--- src/rtl/ehl_ahb_simple_master.sv ---
// Single-transfer AHB-Lite master: a command is accepted into an address-phase
// stage, moves to a data-phase stage, and produces one in-order response.
module ehl_ahb_simple_master #(
    parameter logic [3:0] HPROT_VAL = 4'h3
) (
    input  logic        hclk,
    input  logic        hresetn,
    input  logic        cmd_valid,
    output logic        cmd_ready,
    input  logic        cmd_write,
    input  logic [31:0] cmd_addr,
    input  logic [2:0]  cmd_size,
    input  logic [31:0] cmd_wdata,
    output logic        rsp_valid,
    output logic [31:0] rsp_rdata,
    output logic        rsp_err,
    output logic        rsp_abort,
    output logic        busy,
    output logic [31:0] haddr,
    output logic [1:0]  htrans,
    output logic        hwrite,
    output logic [2:0]  hsize,
    output logic [2:0]  hburst,
    output logic [3:0]  hprot,
    output logic        hmastlock,
    output logic [31:0] hwdata,
    input  logic        hready,
    input  logic [1:0]  hresp,
    input  logic [31:0] hrdata
);

    localparam int unsigned AW = 32;
    localparam int unsigned DW = 32;
    localparam logic [1:0] HTRANS_IDLE   = 2'b00;
    localparam logic [1:0] HTRANS_NONSEQ = 2'b10;

    logic          ap_valid_q, ap_valid_d;
    logic          ap_write_q, ap_write_d;
    logic [AW-1:0] ap_addr_q,  ap_addr_d;
    logic [2:0]    ap_size_q,  ap_size_d;
    logic [DW-1:0] ap_wdata_q, ap_wdata_d;
    logic          dp_valid_q, dp_valid_d;
    logic          dp_write_q, dp_write_d;
    logic [DW-1:0] dp_wdata_q, dp_wdata_d;
    logic          err_st_q,   err_st_d;
    logic          abort_q,    abort_d;
    logic          rsp_valid_q, rsp_valid_d;
    logic          rsp_err_q,   rsp_err_d;
    logic          rsp_abort_q, rsp_abort_d;
    logic [DW-1:0] rsp_rdata_q, rsp_rdata_d;
    logic          accept;
    logic          unused_hresp;

    assign unused_hresp = hresp[1];

    assign cmd_ready = hready & ~err_st_q;
    assign accept    = cmd_valid & cmd_ready;

    assign haddr     = ap_addr_q;
    assign hwrite    = ap_write_q;
    assign hsize     = ap_size_q;
    assign htrans    = ap_valid_q ? HTRANS_NONSEQ : HTRANS_IDLE;
    assign hwdata    = dp_wdata_q;
    assign hburst    = 3'b000;
    assign hprot     = HPROT_VAL;
    assign hmastlock = 1'b0;

    assign rsp_valid = rsp_valid_q;
    assign rsp_err   = rsp_err_q;
    assign rsp_abort = rsp_abort_q;
    assign rsp_rdata = rsp_rdata_q;
    assign busy      = ap_valid_q | dp_valid_q | abort_q;

    // Pipeline advance, error cancellation and response generation
    always_comb begin
        ap_valid_d  = ap_valid_q;
        ap_write_d  = ap_write_q;
        ap_addr_d   = ap_addr_q;
        ap_size_d   = ap_size_q;
        ap_wdata_d  = ap_wdata_q;
        dp_valid_d  = dp_valid_q;
        dp_write_d  = dp_write_q;
        dp_wdata_d  = dp_wdata_q;
        err_st_d    = err_st_q;
        abort_d     = abort_q;
        rsp_valid_d = 1'b0;
        rsp_err_d   = 1'b0;
        rsp_abort_d = 1'b0;
        rsp_rdata_d = '0;

        if (hready) begin
            dp_valid_d = ap_valid_q;
            if (ap_valid_q) begin
                dp_write_d = ap_write_q;
                if (ap_write_q) begin
                    dp_wdata_d = ap_wdata_q;
                end
            end
            ap_valid_d = accept;
            if (accept) begin
                ap_write_d = cmd_write;
                ap_addr_d  = cmd_addr;
                ap_size_d  = cmd_size;
                ap_wdata_d = cmd_wdata;
            end
            err_st_d = 1'b0;
        end else if (dp_valid_q && hresp[0]) begin
            // First ERROR cycle: cancel the queued address phase
            err_st_d   = 1'b1;
            ap_valid_d = 1'b0;
            if (ap_valid_q) begin
                abort_d = 1'b1;
            end
        end

        if (dp_valid_q && hready) begin
            rsp_valid_d = 1'b1;
            rsp_err_d   = hresp[0];
            rsp_rdata_d = dp_write_q ? '0 : hrdata;
        end else if (abort_q && !err_st_q) begin
            rsp_valid_d = 1'b1;
            rsp_err_d   = 1'b1;
            rsp_abort_d = 1'b1;
            abort_d     = 1'b0;
        end
    end

    always_ff @(posedge hclk or negedge hresetn) begin
        if (!hresetn) begin
            ap_valid_q  <= 1'b0;
            ap_write_q  <= 1'b0;
            ap_addr_q   <= '0;
            ap_size_q   <= '0;
            ap_wdata_q  <= '0;
            dp_valid_q  <= 1'b0;
            dp_write_q  <= 1'b0;
            dp_wdata_q  <= '0;
            err_st_q    <= 1'b0;
            abort_q     <= 1'b0;
            rsp_valid_q <= 1'b0;
            rsp_err_q   <= 1'b0;
            rsp_abort_q <= 1'b0;
            rsp_rdata_q <= '0;
        end else begin
            ap_valid_q  <= ap_valid_d;
            ap_write_q  <= ap_write_d;
            ap_addr_q   <= ap_addr_d;
            ap_size_q   <= ap_size_d;
            ap_wdata_q  <= ap_wdata_d;
            dp_valid_q  <= dp_valid_d;
            dp_write_q  <= dp_write_d;
            dp_wdata_q  <= dp_wdata_d;
            err_st_q    <= err_st_d;
            abort_q     <= abort_d;
            rsp_valid_q <= rsp_valid_d;
            rsp_err_q   <= rsp_err_d;
            rsp_abort_q <= rsp_abort_d;
            rsp_rdata_q <= rsp_rdata_d;
        end
    end

endmodule

--- config.mk ---
export PLATFORM = asap7
export DESIGN_NAME = ehl_ahb_simple_master
export DESIGN_NICKNAME = d
export VERILOG_FILES = /design/src/rtl/ehl_ahb_simple_master.sv
export SDC_FILE = /design/constraint.sdc
export NUM_CORES = 1
export LEC_CHECK = 0
export ABC_AREA = 1
export ABC_CLOCK_PERIOD_IN_PS = 189
export BUFFER_PORTS_ARGS = -buffer_cell BUFx2_ASAP7_75t_R
export CAP_MARGIN = 20
export CORE_ASPECT_RATIO = 1.25
export CORE_MARGIN = 0.5
export CORE_UTILIZATION = 50
export CORNER = BC
export DETAILED_ROUTE_END_ITERATION = 10
export PLACE_DENSITY_LB_ADDON = 0.15
export SLEW_MARGIN = 40
export SYNTH_ARGS = -nofsm -noshare
export SYNTH_HDL_FRONTEND = slang
export SYNTH_SLANG_ARGS = --single-unit
--- constraint.sdc ---
# times in ps, capacitances in fF
create_clock -name hclk -period 189 [get_ports hclk]
set_clock_uncertainty 10 [all_clocks]
set_input_delay 9.45 -clock hclk [delete_from_list [all_inputs] [get_ports hclk]]
set_output_delay 9.45 -clock hclk [all_outputs]
set_load 0.5 [all_outputs]
# After elaboration in Yosys (flattened, before gate mapping)
# Cells that the tools add are included.
word_totals:
  reg_bits: 140
  output_inout_bits: 115
op_classes:
  n_mux: 16
  bitwise: 5
  reduce_logical: 8
ops:
  columns: ["cell", "count"]
  rows:
  - ["2-to-1 mux 32 bit", 2]
  - ["2-to-1 mux 1 bit", 13]
  - ["AND reduction 2 bit", 2]
  - ["logical AND 1 bit", 3]
  - ["AND reduction 3 bit", 1]
  - ["bitwise AND 1 bit", 2]
  - ["2-to-1 mux 2 bit", 1]
  - ["OR 1 bit", 2]
  - ["nonzero test 2 bit", 1]
  - ["zero test 1 bit", 1]
  - ["NOT 1 bit", 1]

# Logic depth before layout (Yosys ltp)
# Gate-level depths: netlist of run 1.
depth:
  ltp_word: 5
  depth_mapped: 7
  mapped_depth_nobuf: 5

# Worst setup path before layout of run 1
# Ideal clock, no wire load.
synth_timing:
  kind: "register to register"
  from: "register dp_valid_q"
  to: "register rsp_rdata_q[30] (netlist: rsp_rdata[30])"
  setup_ps: 14.9
  arrival_time_ps: 139.1
  path_slack_ps: 25.0
  stages_incl_launch_ff: 6
  period_less_slack_ps: 164.0
  cell_sequence: "DFFASRHQNx1 -> INVx1 -> NAND2x1 -> INVx1 -> BUFx2 -> AND3x1"
synth_between:
  elab_chain_len: 2
synth_lines:
  columns: ["element", "line", "text"]
  rows:
  - ["from (decl)", "42", "logic dp_valid_q, dp_valid_d;"]
  - ["from (signal assigned)", "150", "dp_valid_q <= dp_valid_d;"]
  - ["logical AND 1 bit", "116", "if (dp_valid_q && hready) begin"]
  - ["2-to-1 mux 32 bit", "116", null]
  - ["net rsp_rdata_d[30]", "50", "logic [DW-1:0] rsp_rdata_q, rsp_rdata_d;"]
  - ["to (signal assigned)", "158", "rsp_rdata_q <= rsp_rdata_d;"]
  - ["to (decl)", "50", null]
# The timed path passes the listed nets, and every way through them passes these cells.
# A chain may end at the register's enable or synchronous reset.

# Worst setup path in the final report of run 1
layout_timing:
  from: "register dp_valid_q"
  to: "register rsp_rdata_q[19] (netlist: rsp_rdata[19])"
# Same word-level chain as after synthesis.

==> metrics.txt, run 1 <==
outcome finished with violations; violated checks negative hold slack; flop2flop setup slack a little under 3 ps; CP required around 230 ps; DRC 0; clk root buf BUFx4; Clk Latency, worst-skew pair just over 60 ps; clk buf depth 2; dpl cells approximately 1.1k; Setup CP Type register to register; Clk pwr share 29.3%; average cell area after synthesis approximately 0.14 um^2; FF-to-FF path depth 6; VDD IR max 9.55 mV; startpoint types register; flops & latches, synth 140; largest net degree at the start of global routing 65; CTS Sinks 140; synth warn 1; Setup WS post-layout 2.93 ps; P_int around 2.5 mW; Fmax 5370 MHz; Clock Pin Slew Worst Setup and Hold Paths ~11 ps; CTS tree done; Pre-antenna DRT Iters 4; Critical R2R Launch dp_valid_q; net load switching power 1.34 mW; post-synth top area cell DFFASRHQNx1; max incr delay on CP approximately 52 ps; Post-Place Cell Area about 120 um^2; Routed M3 length 1.74 mm; setup_tns 0 ps; first-pass GRT wire length between 3 and 4 mm; post-route clock period utilization between 90% and 100%; CP top delay family buffers and inverters; Worst Hold Depth 7; CP Cell Sequence INVx2, NAND2x1, INVx1, BUFx6f, AND3x1, BUFx2; Worst Hold Path EP ap_wdata_q[4]; core footprint ~200 um^2; layout cell share with drive strength beyond 1 between 50% and 60%; vias between 9k and 10k; Slew HR 61.5%; vias per inst 5.72; ANT cells 0; Sw Ratio about a third; top cells by area, synth DFFASRHQNx1, OAI21x1, INVx1; RSZ-0062 raised after global routing no; Gate power share a little under two fifths; sequential-to-total area share from yosys stat 53.6%; hold slack -0.527 ps; vias in the first global route approximately 8k; CP Buf/Inv Count 4; P_leak ~77 nW; Iter 0 DRT Violations approximately 140; Post-DP HPWL around 1.3 mm; Num CTS Buffers 17; die height approximately 17 um; Routed M2 length ~800 um; I/O Pins roughly 220; Crit. End Element register; final net count around 1.7k; H-tree depth 4; Final Util between 80% and 90%; Non-Filler Instances about 1.7k; Slew Viols, Final 0; Die Width about 14 um; Detail Route Antenna Nets 0; # setup viols final 0; M4 WL ~310 um; max_cap viols 0; Synth Cell Area around 99 um^2; sequential share of power 33.0%; RePlAce Congestion between 0.5 and 0.6; FF-to-FF End rsp_rdata[19]; P&R area growth vs syn 68.1%; min-delay worst type input port to register; FP Rows slightly below 60; worst hold start cmd_wdata[4]; slowest CP cell DFFASRHQNx1; GRT overflow 0; crit-path max FO 32; crit path DAT 224 ps; port bufs 210; Crit path depth 6; min Tclk post-route ~190 ps; cells after synthesis 690; Post-Route WL 2.98 mm; Pwr Total 3.82 mW; power per cell area approximately 23,000 nW/um^2; All-Layer GR Usage 12.3%; Die Area between 200 and 250 um^2; count of cell types in the netlist 20; Hold Vio Cnt, Final 1; design area ~170 um^2; WL/cell 1.76 um; Place WS 23.8 ps; initial core utilization between 50% and 60%; area share of the largest cell type after synthesis 53.6%; Slew @ Worst Pin about 120 ps
## cell type report
class                   count  area (um^2)
multi-input cells         284         32.4
clock buffers              21         4.02
flip-flops and latches    140         53.1
clock inverters            11         1.01
inverters                 213         9.37
well taps                 116         3.38
tie cells                 149         6.52
fillers                   771         29.8
repair buffers            758         56.6
## synthesized netlist by cell type, drive strengths merged
cell       number
INV           213
TIEHI           1
OAI21         171
AO21            2
AND3           32
NAND2          39
BUF            51
NAND3          32
AOI21           1
DFFASRHQN     140
NOR2            5
OA21            1
TIELO           1
OR3             1
## power by group through the flow
stage,Sequential (mW),Clock [mW],Combinational (mW)
4_1_cts,1.26,1.12,1.22
3_5_place_dp,1.28,0,1.08
2_1_floorplan,1.27,0,0.744
6_report,1.26,1.12,1.44
3_3_place_gp,1.27,0,1.07
5_1_grt,1.27,1.15,1.50
## worst max path at each step
stage | startpoint | endpoint | slack [ps]
2_1_floorplan | dp_valid_q | rsp_rdata[30] | 25
3_3_place_gp | dp_valid_q | rsp_rdata[23] | 25
3_5_place_dp | dp_valid_q | rsp_rdata[20] | 24
4_1_cts | ap_valid_q | busy | 0.06
5_1_grt | ap_valid_q | busy | 0.2
6_report | dp_valid_q | rsp_rdata[19] | 3
## state kept, by name, summed over array words and instances (netlist names)
register / cells
dp_write_q: 1
hsize: 3
abort_q: 1
dp_valid_q: 1
err_st_q: 1
rsp_err: 1
ap_wdata_q: 32
hwdata: 32
rsp_valid: 1
hwrite: 1
rsp_abort: 1
ap_valid_q: 1
rsp_rdata: 32
haddr: 32
## layout by cell type (no fill, tap or decap), types with 3 or more instances in the layout
| master | n |
|---|---|
| INVx5 | 6 |
| AND3x1 | 32 |
| TIEHIx1 | 142 |
| INVx1 | 209 |
| BUFx2 | 728 |
| BUFx6f | 16 |
| NOR2x1 | 4 |
| NAND3x1 | 32 |
| BUFx3 | 15 |
| NAND2x1 | 37 |
| OAI21x1 | 171 |
| TIELOx1 | 7 |
| INVx3 | 3 |
| BUFx10 | 16 |
| INVx2 | 4 |
| DFFASRHQNx1 | 140 |
## worst min-delay path, cell delays in order
cell and delay, ps:
BUFx2 11, BUFx2 13, BUFx2 12, INVx1 6, BUFx2 13, OAI21x1 6
BUFx2 12
## cells by family after synthesis
kind of cell | Yosys count | share of synthesized area, %
buf+inv | 264 | 13.6
compound gates | 175 | 20.5
flops | 140 | 53.6
simple gates | 109 | 12.2
other cells | 2 | 0.0884
## routing by layer
metal	track usage [%]	vias to the layer above	part of all wire (%)
M1	-	3652	-
M2	24.4	5085	27
M3	27.5	773	58
M4	3.99	176	10
M5	4.33	0	4.2
M6	0	0	0
M7	0	-	0
## timing repair
| action | in CTS | in global routing |
|---|---|---|
| resized for setup | 0 | 3 |
| endpoints found under the hold margin | 261 | 115 |
| endpoints found under the setup margin | 0 | 15 |
| hold buffers | 235 | 283 |
| setup buffers | 0 | 3 |
Power figures use the tool's default switching activity.
==> run 2, diff against run 1 <==
--- a/config.mk
+++ b/config.mk
@@ -10,11 +10,10 @@
 export BUFFER_PORTS_ARGS = -buffer_cell BUFx2_ASAP7_75t_R
 export CAP_MARGIN = 20
 export CORE_ASPECT_RATIO = 1.25
-export CORE_MARGIN = 0.5
 export CORE_UTILIZATION = 50
 export CORNER = BC
 export DETAILED_ROUTE_END_ITERATION = 10
-export PLACE_DENSITY_LB_ADDON = 0.15
+export PLACE_DENSITY = 0.87
 export SLEW_MARGIN = 40
 export SYNTH_ARGS = -nofsm -noshare
 export SYNTH_HDL_FRONTEND = slang
==> metrics.txt, run 2 (synthesis gave the netlist of run 1 again) <==
Routed M2 length ~890 um; Post-Place Cell Area ~120 um^2; initial core utilization about half; ANT cells 0; core footprint a little under 200 um^2; Setup WS post-layout about 5.6 ps; Slew HR between 60 and 70%; final net count 1,674; design area between 150 and 200 um^2; Num CTS Buffers 17; Clk Latency, worst-skew pair roughly 63 ps; Die Area between 200 and 300 um^2; clk buf depth 2; RSZ-0062 raised after global routing no; clk root buf BUFx4; max_cap viols 0; startpoint types register; vias per inst just over 6; vias 10.5k; Slew Viols, Final 0; setup_tns 0 ps; Non-Filler Instances between 1.5k and 2k; most frequent cells in the layout BUFx2, INVx1, OAI21x1, TIEHIx1, DFFASRHQNx1; P&R area growth vs syn 68.8%; WL/cell around 2.2 um; Clock Pin Slew Worst Setup and Hold Paths approximately 12 ps; FF-to-FF path depth 6; fill cell count 578; crit path DAT 221 ps; CTS Sinks 140; dpl cells around 1.1k; VDD IR max between 8 and 9 mV; power per cell area around 24,000 nW/um^2; max incr delay on CP 44 ps; die height between 15 and 20 um; Final Util slightly below 90%; port bufs 210; Detail Route Antenna Nets 0; CP Cell Sequence INVx1, NAND2x1, INVx2, BUFx6f, AND3x1, BUFx2; slowest CP cell DFFASRHQNx1; crit-path max FO 26; Post-DP HPWL around 1.6 mm; RePlAce Congestion approximately 0.57; commonest non-fill, non-tap cell in the layout BUFx2; layout cell share with drive strength beyond 1 between 50% and 60%; Pre-antenna DRT Iters 4; hold slack between 5 and 6 ps; H-tree depth 4; vias in the first global route ~8.2k; CP top delay family buffers and inverters; Slew @ Worst Pin about 110 ps; I/O Pins 221; CP required roughly 230 ps; outcome complete, no violations; min Tclk post-route 183 ps; Pwr Total 3.94 mW; Post-Route WL 3.71 mm; CTS tree done; FP Rows 57; P_leak just under 80 nW; Crit. End Element register; Routed M3 length 2.05 mm; Iter 0 DRT Violations 190; Die Width about 15 um; DRC 0; Fmax around 5500 MHz; Setup CP Type register to register; first-pass GRT wire length around 4 mm; post-route clock period utilization between 90% and 100%; top sig layer M5; min-delay worst type input port to async pin; Hold Vio Cnt, Final 0; largest net degree at the start of global routing 39; Crit path depth 6; # setup viols final 0; M4 WL around 450 um; CP Buf/Inv Count 4; All-Layer GR Usage 12.1%; Place WS 15.6 ps; GRT overflow 0
## run 2: per-layer routing
| metal | vias up | global-route usage [%] |
|---|---|---|
| M1 | 3661 | - |
| M2 | 5442 | 21.8 |
| M3 | 1133 | 28.2 |
| M4 | 256 | 4.32 |
| M5 | 0 | 4.51 |
| M6 | 0 | 0 |
| M7 | - | 0 |
## run 2: power breakdown
group          total (mW)  internal (mW)  switching (mW)
Sequential           1.27           1.18          0.0852
Clock                1.18          0.675           0.504
Combinational        1.50          0.675           0.822
## run 2: final cells by class
cell class	count	area, um^2	share of cell area [%]
clock buffers	21	4.30	2.57
clock inverters	10	1.12	0.672
inverters	213	9.39	5.62
multi-input cells	284	32.4	19.4
flip-flops and latches	140	53.1	31.8
well taps	114	3.32	1.99
tie cells	149	6.52	3.90
repair buffers	763	57.0	34.1
## run 2: tightest hold or removal path: cells and delay by family
family	cells	cell delay [ps]
buffers and inverters	6	90
## run 2: worst paths after layout
kind | start | slack [ps] | endpoint
max | dp_valid_q | 6 | rsp_rdata[29]
min in group hclk | hrdata[15] | 6 | rsp_rdata[15]
max in group asynchronous | hresetn | 84 | hwdata[4]
min | hresetn | 6 | haddr[18]
max reg2reg | dp_valid_q | 6 | rsp_rdata[29]
min reg2reg | hwdata[9] | 36 | hwdata[9]
## run 2: timing repair
action,CTS,global route
hold endpoints to repair,257,116
pin swaps,0,1
setup buffers,1,2
endpoints found under the setup margin,1,16
resized for setup,1,1
hold buffers,237,281
==> run 3, diff against run 2 <==
--- a/config.mk
+++ b/config.mk
@@ -6,15 +6,15 @@
 export NUM_CORES = 1
 export LEC_CHECK = 0
 export ABC_AREA = 1
-export ABC_CLOCK_PERIOD_IN_PS = 189
+export ABC_CLOCK_PERIOD_IN_PS = 150
 export BUFFER_PORTS_ARGS = -buffer_cell BUFx2_ASAP7_75t_R
 export CAP_MARGIN = 20
 export CORE_ASPECT_RATIO = 1.25
-export CORE_UTILIZATION = 50
+export CORE_UTILIZATION = 48
 export CORNER = BC
+export CTS_CLUSTER_DIAMETER = 40
 export DETAILED_ROUTE_END_ITERATION = 10
 export PLACE_DENSITY = 0.87
-export SLEW_MARGIN = 40
 export SYNTH_ARGS = -nofsm -noshare
 export SYNTH_HDL_FRONTEND = slang
 export SYNTH_SLANG_ARGS = --single-unit
==> constraint.sdc (replaced) <==
# times in ps, capacitances in fF
create_clock -name hclk -period 150 [get_ports hclk]
set_clock_uncertainty 10 [all_clocks]
set_input_delay 7.5 -clock hclk [delete_from_list [all_inputs] [get_ports hclk]]
set_output_delay 7.5 -clock hclk [all_outputs]
set_load 0.5 [all_outputs]
==> metrics.txt, run 3 (synthesis gave the netlist of run 1 again) <==
min Tclk post-route ~180 ps; vias in the first global route ~8.3k; fill cell count between 500 and 600; Setup WS post-layout -28.9 ps; Place WS -0.462 ps; setup_tns -2345 ps; Slew @ Worst Pin 94.2 ps; Num CTS Buffers 17; CTS Sinks 140; crit path DAT between 200 and 250 ps; All-Layer GR Usage between 10% and 20%; DRC 0; CP required ~200 ps; layout cell share with drive strength beyond 1 between 50% and 60%; largest net degree at the start of global routing 33; I/O Pins between 200 and 250; final net count between 1.5k and 2k; initial core utilization around half; clk buf depth 2; Iter 0 DRT Violations just over 200; CTS tree done; Pre-antenna DRT Iters 4; core footprint 204 um^2; Final Util between 80% and 90%; startpoint types register; port bufs 210; Detail Route Antenna Nets 0; hold slack around 3 ps; post-route clock period utilization 119%; Die Area approximately 270 um^2; WL/cell approximately 2.3 um; most frequent cells in the layout BUFx2, OAI21x1, INVx1, TIEHIx1, DFFASRHQNx1; RePlAce Congestion between 0.5 and 0.6; outcome finished with violations; Non-Filler Instances 1,794; ANT cells 0; vias per inst 6.12; clk root buf BUFx4; min-delay worst type input port to register; Slew HR between 70 and 80%; Setup CP Type register to register; Post-Route WL 4.20 mm; VDD IR max approximately 13 mV; Clk Latency, worst-skew pair between 60 and 70 ps; Slew Viols, Final 0; die height 18.1 um; first-pass GRT wire length ~4.1 mm; power per cell area 29,600 nW/um^2; # setup viols final 151; Clock Pin Slew Worst Setup and Hold Paths roughly 14 ps; P_leak approximately 91 nW; Fmax 5590 MHz; RSZ-0062 raised after global routing yes; GRT overflow 0; design area about 180 um^2; FF-to-FF path depth 7; FP Rows around 60; Pwr Total around 5.4 mW; violated checks negative setup slack; Post-DP HPWL between 1.5 and 2 mm; H-tree depth 4; Post-Place Cell Area 125 um^2; crit-path max FO 7; Die Width roughly 15 um; Crit. End Element register; dpl cells about 1.1k; max_cap viols 0; commonest non-fill, non-tap cell in the layout BUFx2; vias between 10k and 15k; Worst Hold Depth 7; P&R area growth vs syn 82.4%; Hold Vio Cnt, Final 0
## run 3: changes by cell type in the layout (fill, tap and decap cells not counted), sizes merged
cell,previous run,this run
BUF,784,880
INV,222,223
CKINVDC,1,0
## run 3: path summary, 6_finish.rpt
check,startpoint,endpoint,slack [ps]
max reg2reg,err_st_q,haddr[8],-29
max in group asynchronous,hresetn,ap_wdata_q[8],52
max,err_st_q,haddr[8],-29
min in group asynchronous,hresetn,haddr[9],9
min,hrdata[13],rsp_rdata[13],3
min reg2reg,dp_write_q,dp_write_q,33
## run 3: metal layers
| metal | GRT usage, % | routed length, um | vias to the layer above | part of all wire, % |
|---|---|---|---|---|
| M7 | 0 | 7 | - | 0.17 |
| M6 | 0 | 1 | 4 | 0.024 |
| M5 | 4.33 | 383 | 4 | 9.1 |
| M4 | 3.33 | 456 | 271 | 11 |
| M3 | 28.2 | 2370 | 1103 | 56 |
| M2 | 23.2 | 984 | 5751 | 23 |
| M1 | - | - | 3849 | - |
## run 3: layout make-up
class	instances	area (um^2)	area share [%]
clock buffers	22	4.32	2.39
tie cells	149	6.52	3.61
well taps	118	3.44	1.91
inverters	213	10.1	5.61
multi-input cells	284	33.0	18.3
flip-flops and latches	140	53.1	29.4
clock inverters	10	0.919	0.509
repair buffers	858	69.2	38.3
## run 3: worst max-delay path: stages, from the launching register on
cell and delay (ps):
DFFASRHQNx1 51, NAND2x2 17, INVx2 8, BUFx3 15, NAND2x2 17, BUFx6f 20, BUFx12f 17, OAI21x1 9
## run 3: power by group
group          total, mW  switching, mW  internal, mW  leakage [nW]
Combinational       2.22           1.13          1.09          71.1
Clock               1.49          0.648         0.844          4.79
Sequential          1.64          0.152          1.49          15.4
Total               5.35           1.93          3.42          91.3
## run 3: what timing repair did
item                       in CTS  in global routing
hold buffers                  242                278
hold endpoints to repair      252                109
setup buffers                  13                 65
gates resized for setup        37                104
setup endpoints to repair      61                205
pin swaps                      28                 45
gates cloned                   10                  8
